**src/rtl/rcs_serial_16bit.sv**
```systemverilog
// rcs_serial_16bit: digit-serial 16-bit signed subtractor computing a - b - bin with valid/ready handshakes
module rcs_serial_16bit #(
  parameter int DIGIT = 4
) (
  input  logic        clk,
  input  logic        rst,
  input  logic        in_valid,
  output logic        in_ready,
  input  logic [15:0] a,
  input  logic [15:0] b,
  input  logic        bin,
  output logic        out_valid,
  input  logic        out_ready,
  output logic [15:0] diff,
  output logic        borrow,
  output logic        ovf
);
  localparam int N = 16 / DIGIT;
  localparam int CW = N > 1 ? $clog2(N) : 1;
  typedef enum logic [1:0] {IDLE, CALC, DONE} state_t;
  state_t state, state_n;
  logic [15:0] a_sh, b_sh;
  logic carry, a15, nb15, last;
  logic [CW-1:0] cnt;
  logic [DIGIT:0] sum;
  assign sum = {1'b0, a_sh[DIGIT-1:0]} + {1'b0, b_sh[DIGIT-1:0]} + {{DIGIT{1'b0}}, carry};
  assign last = cnt == CW'(N - 1);
  assign in_ready = state == IDLE;
  assign out_valid = state == DONE;
  always_ff @(posedge clk or posedge rst) begin
    if (rst) state <= IDLE;
    else state <= state_n;
  end
  always_comb begin
    state_n = state;
    state_n = state == IDLE ? (in_valid ? CALC : IDLE) :
              state == CALC ? (last ? DONE : CALC) :
              (out_ready ? IDLE : DONE);
  end
  always_ff @(posedge clk or posedge rst) begin
    if (rst) begin
      a_sh <= '0;
      b_sh <= '0;
      carry <= 1'b0;
      cnt <= '0;
      a15 <= 1'b0;
      nb15 <= 1'b0;
      diff <= '0;
      borrow <= 1'b0;
      ovf <= 1'b0;
    end else if (in_ready && in_valid) begin
      a_sh <= a;
      b_sh <= ~b;
      carry <= ~bin;
      cnt <= '0;
      a15 <= a[15];
      nb15 <= ~b[15];
    end else if (state == CALC) begin
      a_sh <= a_sh >> DIGIT;
      b_sh <= b_sh >> DIGIT;
      carry <= sum[DIGIT];
      cnt <= cnt + 1'b1;
      diff <= 16'({sum[DIGIT-1:0], diff} >> DIGIT);
      if (last) begin
        borrow <= ~sum[DIGIT];
        ovf <= (a15 == nb15) && (sum[DIGIT-1] != a15);
      end
    end
  end
endmodule

```
**config.mk**
```make
export PLATFORM = ihp-sg13g2
export DESIGN_NAME = rcs_serial_16bit
export DESIGN_NICKNAME = d
export VERILOG_FILES = /design/src/rtl/rcs_serial_16bit.sv
export SDC_FILE = /design/constraint.sdc
export NUM_CORES = 1
export LEC_CHECK = 0
export ABC_AREA = 1
export BUFFER_PORTS_ARGS = -buffer_cell sg13g2_buf_2
export CORE_MARGIN = 20
export CORE_UTILIZATION = 49
export DETAILED_ROUTE_END_ITERATION = 8
export GPL_ROUTABILITY_DRIVEN = 0
export HOLD_SLACK_MARGIN = 0.12
export PLACE_DENSITY_LB_ADDON = 0.25
export SETUP_SLACK_MARGIN = 0.3
export SYNTH_ARGS = -nofsm -noshare
export SYNTH_HDL_FRONTEND = slang
export SYNTH_SLANG_ARGS = --single-unit
```
**constraint.sdc**
```tcl
create_clock -name clk -period 1.4 [get_ports clk]
set_clock_uncertainty 0.2 [all_clocks]
set_input_delay 0 -clock clk [delete_from_list [all_inputs] [get_ports clk]]
set_output_delay 0 -clock clk [all_outputs]
set_load 0.03 [all_outputs]
```
==> results of run 1 <==
## metal layers
layer	up-vias	share of wire [%]	wire, µm
Metal5	-	0.23	38
Metal4	11	13	2120
Metal3	288	40	6650
Metal2	1527	48	8020
Metal1	1303	-	-
## flip-flops by register name (all words and copies together), names as in the netlist
name and flops:
a_sh 16, b_sh 16, diff 16, cnt 2
state 2, a15 1, borrow 1, carry 1
nb15 1, ovf 1
## per-stage QoR
step	std cells	hold WS (ps)	util, %	instance area [µm²]	setup TNS, ps
floorplan	240	-126	-	4530	0
global placement	314	-58.0	59.5	5150	0
detailed placement	314	-54.6	59.5	5150	0
CTS	456	121	87.2	7560	0
global route	471	131	90.5	7840	-15.1
finish	471	119	90.5	7840	0
## path summary, 6_finish.rpt
check                                to  slack, ps  cells after the start
worst min register to register  diff[1]        120                      1
max in group asynchronous          nb15        400                      5
worst max-delay path                ovf         50                     10
min in group asynchronous       diff[3]        250                      4
worst max register to register      ovf         50                     10
worst min-delay path            diff[1]        120                      1
## cell type report
cell class / count / share of cell area [%]
clock buffers: 24 / 5.65
multi-input cells: 145 / 19.2
inverters: 27 / 2.20
clock inverters: 7 / 0.486
repair buffers: 211 / 36.8
flip-flops and latches: 57 / 35.7
## kinds of logic after synthesis
logic type,share of synthesized area [%]
AND/OR/NAND/NOR,9.88
AO/OA/AOI/OAI,16.1
buffers and inverters,5.83
flip-flops,61.8
multiplexers,4.42
XOR/XNOR,1.93
## report_power, final
group | switching, W | internal (W)
combinational | 0.00207 | 0.00206
clock | 0.000603 | 0.000932
sequential | 0.000389 | 0.00333
total | 0.00306 | 0.00632
## repair_timing
action,4_1_cts,5_1_grt
endpoints found under the hold margin,91,0
hold buffers,90,0
resized for setup,43,26
endpoints found under the setup margin,46,43
setup buffers,21,15
pin swaps,18,16
## layout by cell type (no fill, tap or decap), types with 13 or more instances in the layout
master | netlist | routed
dlygate4sd3_1 | 0 | 90
buf_2 | 5 | 65
dfrbpq_1 | 57 | 51
buf_1 | 4 | 43
o21ai_1 | 40 | 40
buf_8 | 0 | 29
inv_1 | 22 | 28
nand2_1 | 33 | 25
a21o_1 | 14 | 14
nand2_2 | 5 | 13
a22oi_1 | 13 | 13
==> summary.txt, run 1 <==
Die
  • Initial core utilization: 52.1%
  • Total Die Area: 18500 µm²
  • Die X: 136 µm
  • Num ports: 57
  • # Taps: 0
  • Row count: 24
  • Core Box Area: 8670 µm²
  • Die H: 136 µm

STA
  • Final slew viol count: 0
  • FMAX: 0.743 GHz
  • Rel. slew slack: 89.9%
  • Worst Tran Pin Value: 254 ps
  • Unrepaired setup endpoints after global routing: yes
  • Fin crit period: 1350 ps
  • Setup ws final: 54.3 ps
  • Tcrit/Tclk final: 96.1%
  • Final setup violation count: 0
  • Max-fanout violation count: 1
  • Final Hold Viols: 0

Route
  • Residual DRC: 0
  • DR WL/cell: 35.7 µm
  • Pre-antenna DRT Iters: 5
  • DRT antenna net count: 0
  • Via count: 3129
  • Avg Vias per Cell: 6.64
  • Routed wire length: 16.8 mm
  • DRT iter0 DRCs: 363

Global route
  • Pin count of the biggest net entering global routing: 17
  • Global-route wire length before repair: 20.8 mm
  • Grt Metal3 use: 15.7%
  • Metal4 usage: 0.879%
  • Vias in the first global route: 2891
  • Most crowded layer after global routing: Metal2
  • Grt Metal2 use: 27.5%
  • Tot GR Track Use: 10.6%
  • Total congestion overflow: 0
  • Initial antenna violation count: 0

Synthesis
  • Synth warn: 1
  • Synth Area per Inst: 18.8 µm²
  • Synth top area share: 61.8%
  • Cells after Synth: 240
  • Number of library cell types mapped by synthesis: 20
  • Cell Area, Synth: 4520 µm²
  • #FFs+latches synth: 57
  • Top cells by count, synth: dfrbpq_1, o21ai_1, nand2_1
  • Seq/Total Area, Yosys: 61.8%
  • Ys flop type: dfrbpq_1
  • Synthesized Nets: 277
  • Count leader, synth: dfrbpq_1
  • Yosys top cell by area: dfrbpq_1
  • Synth top area cells: dfrbpq_1, o21ai_1, nand2_1

Setup path
  • CP dominant cell by count: nand2_2
  • Crit Path Class: reg2reg
  • Slowest CP cell: dfrbpq_1
  • R2r startpoint: b_sh[1]
  • CP max FO: 3
  • CP cell instances: xor2_1 -> nand2_2 -> nand2_2 -> nand2_2 -> nand2_2 -> nand2_2 -> buf_1 -> nand3_1 -> nand3_1 -> nand2_1
  • Critical Path Source Type: flip-flop
  • CP max stage delay: 210 ps
  • Setup crit end kind: flip-flop
  • Critical path data required time: 1420 ps
  • Setup crit start: b_sh[1]
  • Worst endpoint data arrival time: 1360 ps
  • Worst Path Buf+Inv: 1
  • CP top delay family: simple AND/OR/NAND/NOR gates

Clocking
  • CTS root buf: buf_4
  • CTS Buf Count: 17
  • Worst-Skew Late Latency: 340 ps
  • Clock sinks: 57
  • CTS clk-pin slew, worst paths: 30 ps
  • Maximum root-to-sink buffer count: 2
  • # H-tree levels: 4
  • TritonCTS clock tree: built

Outcome
  • Outcome: complete, but fails checks
  • Violated checks: fanout limit

Finish
  • Layout cell share with drive strength beyond 1: 28.0%
  • Final net count: 496
  • Area grow syn2layout: 73.6%
  • Diode count: 0
  • Fillers: 194
  • Multi-input gate area: 1500 µm²
  • Register area: 2800 µm²

Run
  • Maxcap violations: 0

Pwr
  • Power per cell area: 1200 nW/µm²
  • Power, Total: 0.00938 W
  • Peak VDD IR: 16.0 mV
  • Lkg Pwr: 158 nW

Placed design
  • Number of buffers added on ports: 56
  • Post-Place Setup Slack: 119 ps
  • DP HPWL: 6.47 mm

Worst hold path
  • Hold path startpoint: diff[1]
  • Worst Hold Class: reg2reg
No activity file was read; power rests on OpenSTA's default activity.
==> run 2: changes to the inputs <==
CAP_MARGIN = 10   (was default)
CELL_PAD_IN_SITES_DETAIL_PLACEMENT = 0   (was default)
CELL_PAD_IN_SITES_GLOBAL_PLACEMENT = 1   (was default)
CORE_UTILIZATION = 39   (was 49)
==> run 2 against run 1 <==
  * The flow still finishes with violations (fanout limit)
  * Via count fell by 21%
  * Critical endpoint is now carry
  * Final area shrank 2.0%
  * Largest cell class is now sequential cells
  * Die area is 18% higher
  * Clock power decreased by 6%
  * Wire length is 36% lower
  * Cell count shrank 1.3%
  * Sequential share of layout area rose by 0.72 points
  * Fmax grew 12%
  * Non-clock buffer count is 7 lower
  * Sequential power is 3% lower
  * Utilization shrank 20 points
==> summary.txt, run 2 (synthesis results as in run 1) <==
Die
  • Row count: 27 (+13%)
  • Core Box Area: 10900 µm² (+26%)
  • Num ports: 57 (unchanged)
  • Die H: 148 µm (+8.5%)
  • Die X: 148 µm (+8.5%)
  • Total Die Area: 21800 µm² (+18%)
  • # Taps: 0 (unchanged)
  • Initial core utilization: 41.3% (-11 points)

Finish
  • Area grow syn2layout: 70.1%
  • Post-route cell area: 7680 µm² (-2.0%)
  • Highest-count cells in the layout ignoring fill and taps: dlygate4sd3_1, buf_2, dfrbpq_1
  • Layout cell share with drive strength beyond 1: 26.7% (-1.4 points)
  • Top flop regs: a_sh (16), b_sh (16), diff (16)
  • Diode count: 0 (unchanged)
  • Commonest non-fill, non-tap cell in the layout: dlygate4sd3_1
  • Final net count: 489 (-1.4%)

STA
  • Tcrit/Tclk final: 86.2% (-9.9 points)
  • Max-fanout violation count: 1 (unchanged)
  • Final setup violation count: 0 (unchanged)
  • FMAX: 0.829 GHz (+12%)
  • Worst Tran Pin Value: 240 ps (-14.0 ps)
  • Unrepaired setup endpoints after global routing: yes
  • Fin crit period: 1210 ps (-139 ps)
  • Rel. slew slack: 90.4% (+0.56 points)
  • Setup tns final: 0 ps (unchanged)
  • Final Hold Viols: 0 (unchanged)
  • Final slew viol count: 0 (unchanged)

Route
  • DRT iter0 DRCs: 147 (-60%)
  • Residual DRC: 0 (unchanged)
  • Via count: 2460 (-21%)
  • Avg Vias per Cell: 5.29 (-20%)
  • DRT antenna net count: 0 (unchanged)
  • DR WL/cell: 23.2 µm (-35%)
  • Routed wire length: 10.8 mm (-36%)
  • Pre-antenna DRT Iters: 4 (-1)

Clocking
  • CTS root buf: buf_4
  • TritonCTS clock tree: built
  • CTS clk-pin slew, worst paths: 30 ps (about the same)
  • Maximum root-to-sink buffer count: 2 (unchanged)
  • CTS Buf Count: 17 (unchanged)
  • Clock sinks: 57 (unchanged)
  • # H-tree levels: 4 (unchanged)
  • Worst-Skew Late Latency: 330 ps (about the same)

Global route
  • Tot GR Track Use: 6.94% (-3.7 points)
  • Initial antenna violation count: 0 (unchanged)
  • Global-route wire length before repair: 16.7 mm (-20%)
  • Total congestion overflow: 0 (unchanged)
  • Vias in the first global route: 2595 (-10%)
  • Pin count of the biggest net entering global routing: 17 (unchanged)

Run
  • Maxcap violations: 0 (unchanged)

Setup path
  • Crit Path Class: reg2reg
  • Worst endpoint data arrival time: 1210 ps (-150 ps)
  • Critical path data required time: 1410 ps (about the same)
  • Critical Path Source Type: flip-flop
  • CP max FO: 3 (unchanged)
  • Setup crit end kind: flip-flop

Placed design
  • DP Area: 5130 µm² (-0.56%)
  • DP HPWL: 6.58 mm (+1.7%)
  • Number of buffers added on ports: 56 (unchanged)

Pwr
  • Lkg Pwr: 286 nW (+82%)
  • Peak VDD IR: 14.7 mV (-8.1%)
  • Power per cell area: 1100 nW/µm² (-7.6%)

Worst hold path
  • Worst Hold Class: reg2reg

Outcome
  • Violated checks: fanout limit
  • Outcome: complete, but fails checks
==> run 2: cell count changes in the layout (fill, tap and decap cells not counted) <==
cell	change
buf_1	-8
dfrbpq_1	+1
nand2_2	-2
buf_4	+1
nand2_1	+2
buf_16	-3
buf_8	-4
buf_2	+1
dfrbpq_2	-1
dlygate4sd3_1	+7
==> run 2: path summary, 6_finish.rpt <==
check | to | start | cells after the start | slack (ps)
setup / recovery | carry | a_sh[0] | 9 | 190
hold / removal | b_sh[8] | b_sh[8] | 1 | 120
setup reg to reg | carry | a_sh[0] | 9 | 190
hold reg to reg | b_sh[8] | b_sh[8] | 1 | 120
max in group asynchronous | ovf | rst | 4 | 420
min in group asynchronous | state[0] | rst | 4 | 210
==> run 2: metrics by stage <==
step	util, %	instances	power (W)	hold slack [ps]	setup slack (ps)
after global routing	70.3	465	0.00890	127	86.9
after CTS	67.5	453	0.00808	120	205
after global placement	46.9	310	0.00582	-57.4	176
after detailed placement	46.9	310	0.00587	-53.2	159
final	70.3	465	0.00849	119	193
after floorplan	-	240	0.00521	-126	305
==> run 2: layout make-up <==
class | count | area [µm²]
Clock buffer | 25 | 450
Clock inverter | 7 | 38.1
Fill cell | 467 | 3240
Inverter | 27 | 172
Multi-Input combinational cell | 145 | 1500
Sequential cell | 57 | 2800
Timing Repair Buffer | 204 | 2730
==> run 2: critical path, stage by stage, from the launching register on <==
cell and delay (ps):
dfrbpq_2 200, nor2_2 40, o21ai_1 130, nand2_1 90
nand2_2 50, nand2_2 60, nand2_2 50, nand2_2 60
o21ai_1 70, a21o_1 140
==> run 2: repair_timing <==
| item | in CTS | in global routing |
|---|---|---|
| pin swaps | 5 | 11 |
| resized for setup | 20 | 28 |
| hold buffers | 97 | 0 |
| setup endpoints to repair | 40 | 40 |
| setup buffers | 14 | 12 |
| hold endpoints to repair | 87 | 0 |
==> run 2: routing by layer <==
| layer | vias to the layer above | routed length, µm | part of all wire (%) | global-route usage, % |
|---|---|---|---|---|
| Metal1 | 1288 | - | - | - |
| Metal2 | 1127 | 6150 | 57 | 18.3 |
| Metal3 | 45 | 4390 | 41 | 10.3 |
| Metal4 | 0 | 265 | 2.5 | 0.0639 |
| Metal5 | - | 0 | 0 | 0 |
==> run 2: report_power, final <==
group          switching, W  internal, W
clock network      0.000511     0.000938
registers          0.000286      0.00333
logic               0.00159      0.00183
==> run 3: changes to the inputs <==
REMOVE_ABC_BUFFERS = 1   (was default)
SLEW_MARGIN = 0   (was default)
==> run 3 against run 2 <==
  * The flow still finishes with violations (fanout limit)
  * Sequential share of layout area decreased by 0.33 points
  * Final area increased by 0.99%
  * Combinational power increased by 11%
  * Cell count decreased by 2.2%
  * Non-clock buffer count decreased by 2
  * Die area unchanged
  * Largest cell class is now non-clock buffers
  * Wire length decreased by 3.0%
  * Highest routed layer unchanged
  * Worst setup slack got worse by 9.6 ps
  * Global-route usage decreased by 0.18 points
  * Critical endpoint is now ovf
  * Sequential power about the same
==> summary.txt, run 3 (synthesis results as in run 1) <==
Route
  • DRT iter0 DRCs: 116 (-21%)
  • DR WL Metal4: 146 µm (-45%)
  • DR WL/cell: 23.0 µm (-0.83%)
  • Residual DRC: 0 (unchanged)
  • DRT antenna net count: 0 (unchanged)
  • Avg Vias per Cell: 5.22 (-1.3%)
  • Metal2 WL: 5.86 mm (-4.7%)
  • Via count: 2376 (-3.4%)
  • Metal3 routed WL: 4.48 mm (+2.1%)
  • Pre-antenna DRT Iters: 4 (unchanged)
  • Routed wire length: 10.5 mm (-3.0%)

Setup path
  • Setup crit end kind: flip-flop
  • Crit path to: ovf
  • Reg2reg path depth: 10 (+1)
  • R2r startpoint: a_sh[0]
  • CP top delay family: simple AND/OR/NAND/NOR gates
  • CP max stage delay: 200 ps (about the same)
  • FF-to-FF setup slack: 180 ps (about the same)
  • Crit Path Class: reg2reg
  • Slowest CP cell: dfrbpq_2
  • Critical path data required time: 1410 ps (about the same)
  • CP dominant cell by count: nand3_1
  • Setup crit start: a_sh[0]
  • CP Depth: 10 (+1)
  • Critical Path Source Type: flip-flop
  • Worst endpoint data arrival time: 1230 ps (+20 ps)
  • Worst R2R End: ovf
  • CP cell instances: nor2_2 -> o21ai_1 -> nand2_1 -> nand2_2 -> nand2_2 -> buf_2 -> nand3_1 -> nand3_1 -> nand3_1 -> nand2_1
  • CP max FO: 3 (unchanged)
  • Worst Path Buf+Inv: 1 (+1)

STA
  • Worst Tran Pin Value: 249 ps (+8.72 ps)
  • FMAX: 0.822 GHz (-0.79%)
  • Unrepaired setup endpoints after global routing: yes
  • Final setup violation count: 0 (unchanged)
  • Fin crit period: 1220 ps (+9.62 ps)
  • Setup ws final: 184 ps (-9.62 ps)
  • Max-fanout violation count: 1 (unchanged)
  • WHS: 118 ps (-1.44 ps)
  • Rel. slew slack: 90.1% (-0.35 points)
  • Final Hold Viols: 0 (unchanged)
  • Final slew viol count: 0 (unchanged)
  • Tcrit/Tclk final: 86.9% (+0.69 points)

Global route
  • Initial antenna violation count: 0 (unchanged)
  • Total congestion overflow: 0 (unchanged)
  • Vias in the first global route: 2599 (+0.15%)
  • Tot GR Track Use: 6.75% (-0.18 points)
  • Pin count of the biggest net entering global routing: 17 (unchanged)
  • Global-route wire length before repair: 16.3 mm (-2.0%)

Clocking
  • Clock sinks: 57 (unchanged)
  • CTS root buf: buf_4
  • Maximum root-to-sink buffer count: 2 (unchanged)
  • CTS Buf Count: 17 (unchanged)
  • CTS clk-pin slew, worst paths: 30 ps (about the same)
  • # H-tree levels: 4 (unchanged)
  • TritonCTS clock tree: built
  • Worst-Skew Late Latency: 330 ps (about the same)

Pwr
  • Peak VDD IR: 17.3 mV (+18%)
  • Power per cell area: 1130 nW/µm² (+2.1%)
  • Lkg Pwr: 283 nW (-1.4%)

Worst hold path
  • Worst Hold Class: reg2reg
  • Hold depth: 1 (unchanged)

Placed design
  • DP HPWL: 6.44 mm (-2.0%)
  • Number of buffers added on ports: 56 (unchanged)
  • DP Area: 5140 µm² (+0.25%)
  • Placed insts: 313 (+0.97%)
  • Post-Place Setup Slack: 105 ps (-53.8 ps)

Die
  • Core Box Area: 10900 µm² (unchanged)
  • Total Die Area: 21800 µm² (unchanged)
  • Die H: 148 µm (unchanged)
  • Row count: 27 (unchanged)
  • # Taps: 0 (unchanged)
  • Initial core utilization: 41.3% (unchanged)
  • Num ports: 57 (unchanged)
  • Die X: 148 µm (unchanged)

Outcome
  • Violated checks: fanout limit
  • Outcome: complete, but fails checks

Finish
  • Commonest non-fill, non-tap cell in the layout: dlygate4sd3_1
  • Diode count: 0 (unchanged)
  • Multi-input gate area: 1520 µm² (+1.9%)
  • Register area: 2800 µm² (about the same)
  • Layout cell share with drive strength beyond 1: 30.5% (+3.9 points)
  • Area grow syn2layout: 71.8%
  • Post-route cell area: 7760 µm² (+0.99%)
  • Fillers: 472 (+1.1%)
  • Layout Cells excl Fill: 455 (-2.2%)
  • Top flop regs: a_sh (16), b_sh (16), diff (16)
  • Final net count: 487 (-0.41%)
  • Highest-count cells in the layout ignoring fill and taps: dlygate4sd3_1, buf_2, dfrbpq_1

Run
  • Maxcap violations: 0 (unchanged)
[run 3: cell count changes in the layout (fill, tap and decap cells not counted)]
cell / previous run / this run
inv_1: 28 / 29
buf_16: 2 / 4
dfrbpq_1: 52 / 51
inv_2: 2 / 1
buf_2: 66 / 68
nand2_2: 11 / 19
buf_4: 4 / 3
dlygate4sd3_1: 97 / 95
dfrbpq_2: 5 / 6
nand2_1: 27 / 19
buf_1: 35 / 20
buf_8: 25 / 29
[run 3: report_power, final]
| group | total, W | switching, W | internal [W] |
|---|---|---|---|
| clock | 0.00136 | 0.000487 | 0.000874 |
| sequential | 0.00361 | 0.000281 | 0.00333 |
| combinational | 0.00378 | 0.00163 | 0.00215 |
[run 3: worst min-delay path by stage]
stage	from	to	slack, ps
after floorplan	out_ready	state[1]	-130
after global placement	b[13]	b_sh[13]	-60
after detailed placement	b[14]	b_sh[14]	-60
after CTS	a_sh[12]	a_sh[8]	120
after global routing	diff[2]	diff[2]	130
final	diff[0]	diff[0]	120
[run 3: layer usage]
metal / GRT usage, % / share of wire, % / vias up
Metal1: - / - / 1277
Metal2: 17.0 / 56 / 1063
Metal3: 10.8 / 43 / 36
Metal4: 0 / 1.4 / 0
Metal5: 0 / 0 / -
[run 3: layout make-up]
type	count	area share, %
clock inverter	7	0.491
multi-input combinational	145	19.6
timing repair buffer	202	36.5
inverter	27	2.20
sequential	57	36.1
clock buffer	17	5.05
[run 3: what timing repair did]
| item | in CTS | in global routing |
|---|---|---|
| pin swaps | 11 | 22 |
| setup buffers | 18 | 5 |
| cloned | 0 | 0 |
| resized for setup | 43 | 38 |
| endpoints found under the hold margin | 70 | 0 |
| hold buffers | 95 | 0 |
| setup endpoints to repair | 49 | 51 |
[run 3: per-stage QoR]
step / power [W] / util (%) / TNS [ps]
after CTS: 0.00826 / 68.5 / 0
after floorplan: 0.00508 / - / -9520
final: 0.00875 / 71.0 / 0
after global routing: 0.00919 / 71.0 / 0
after detailed placement: 0.00586 / 47.0 / 0
after global placement: 0.00581 / 47.0 / 0
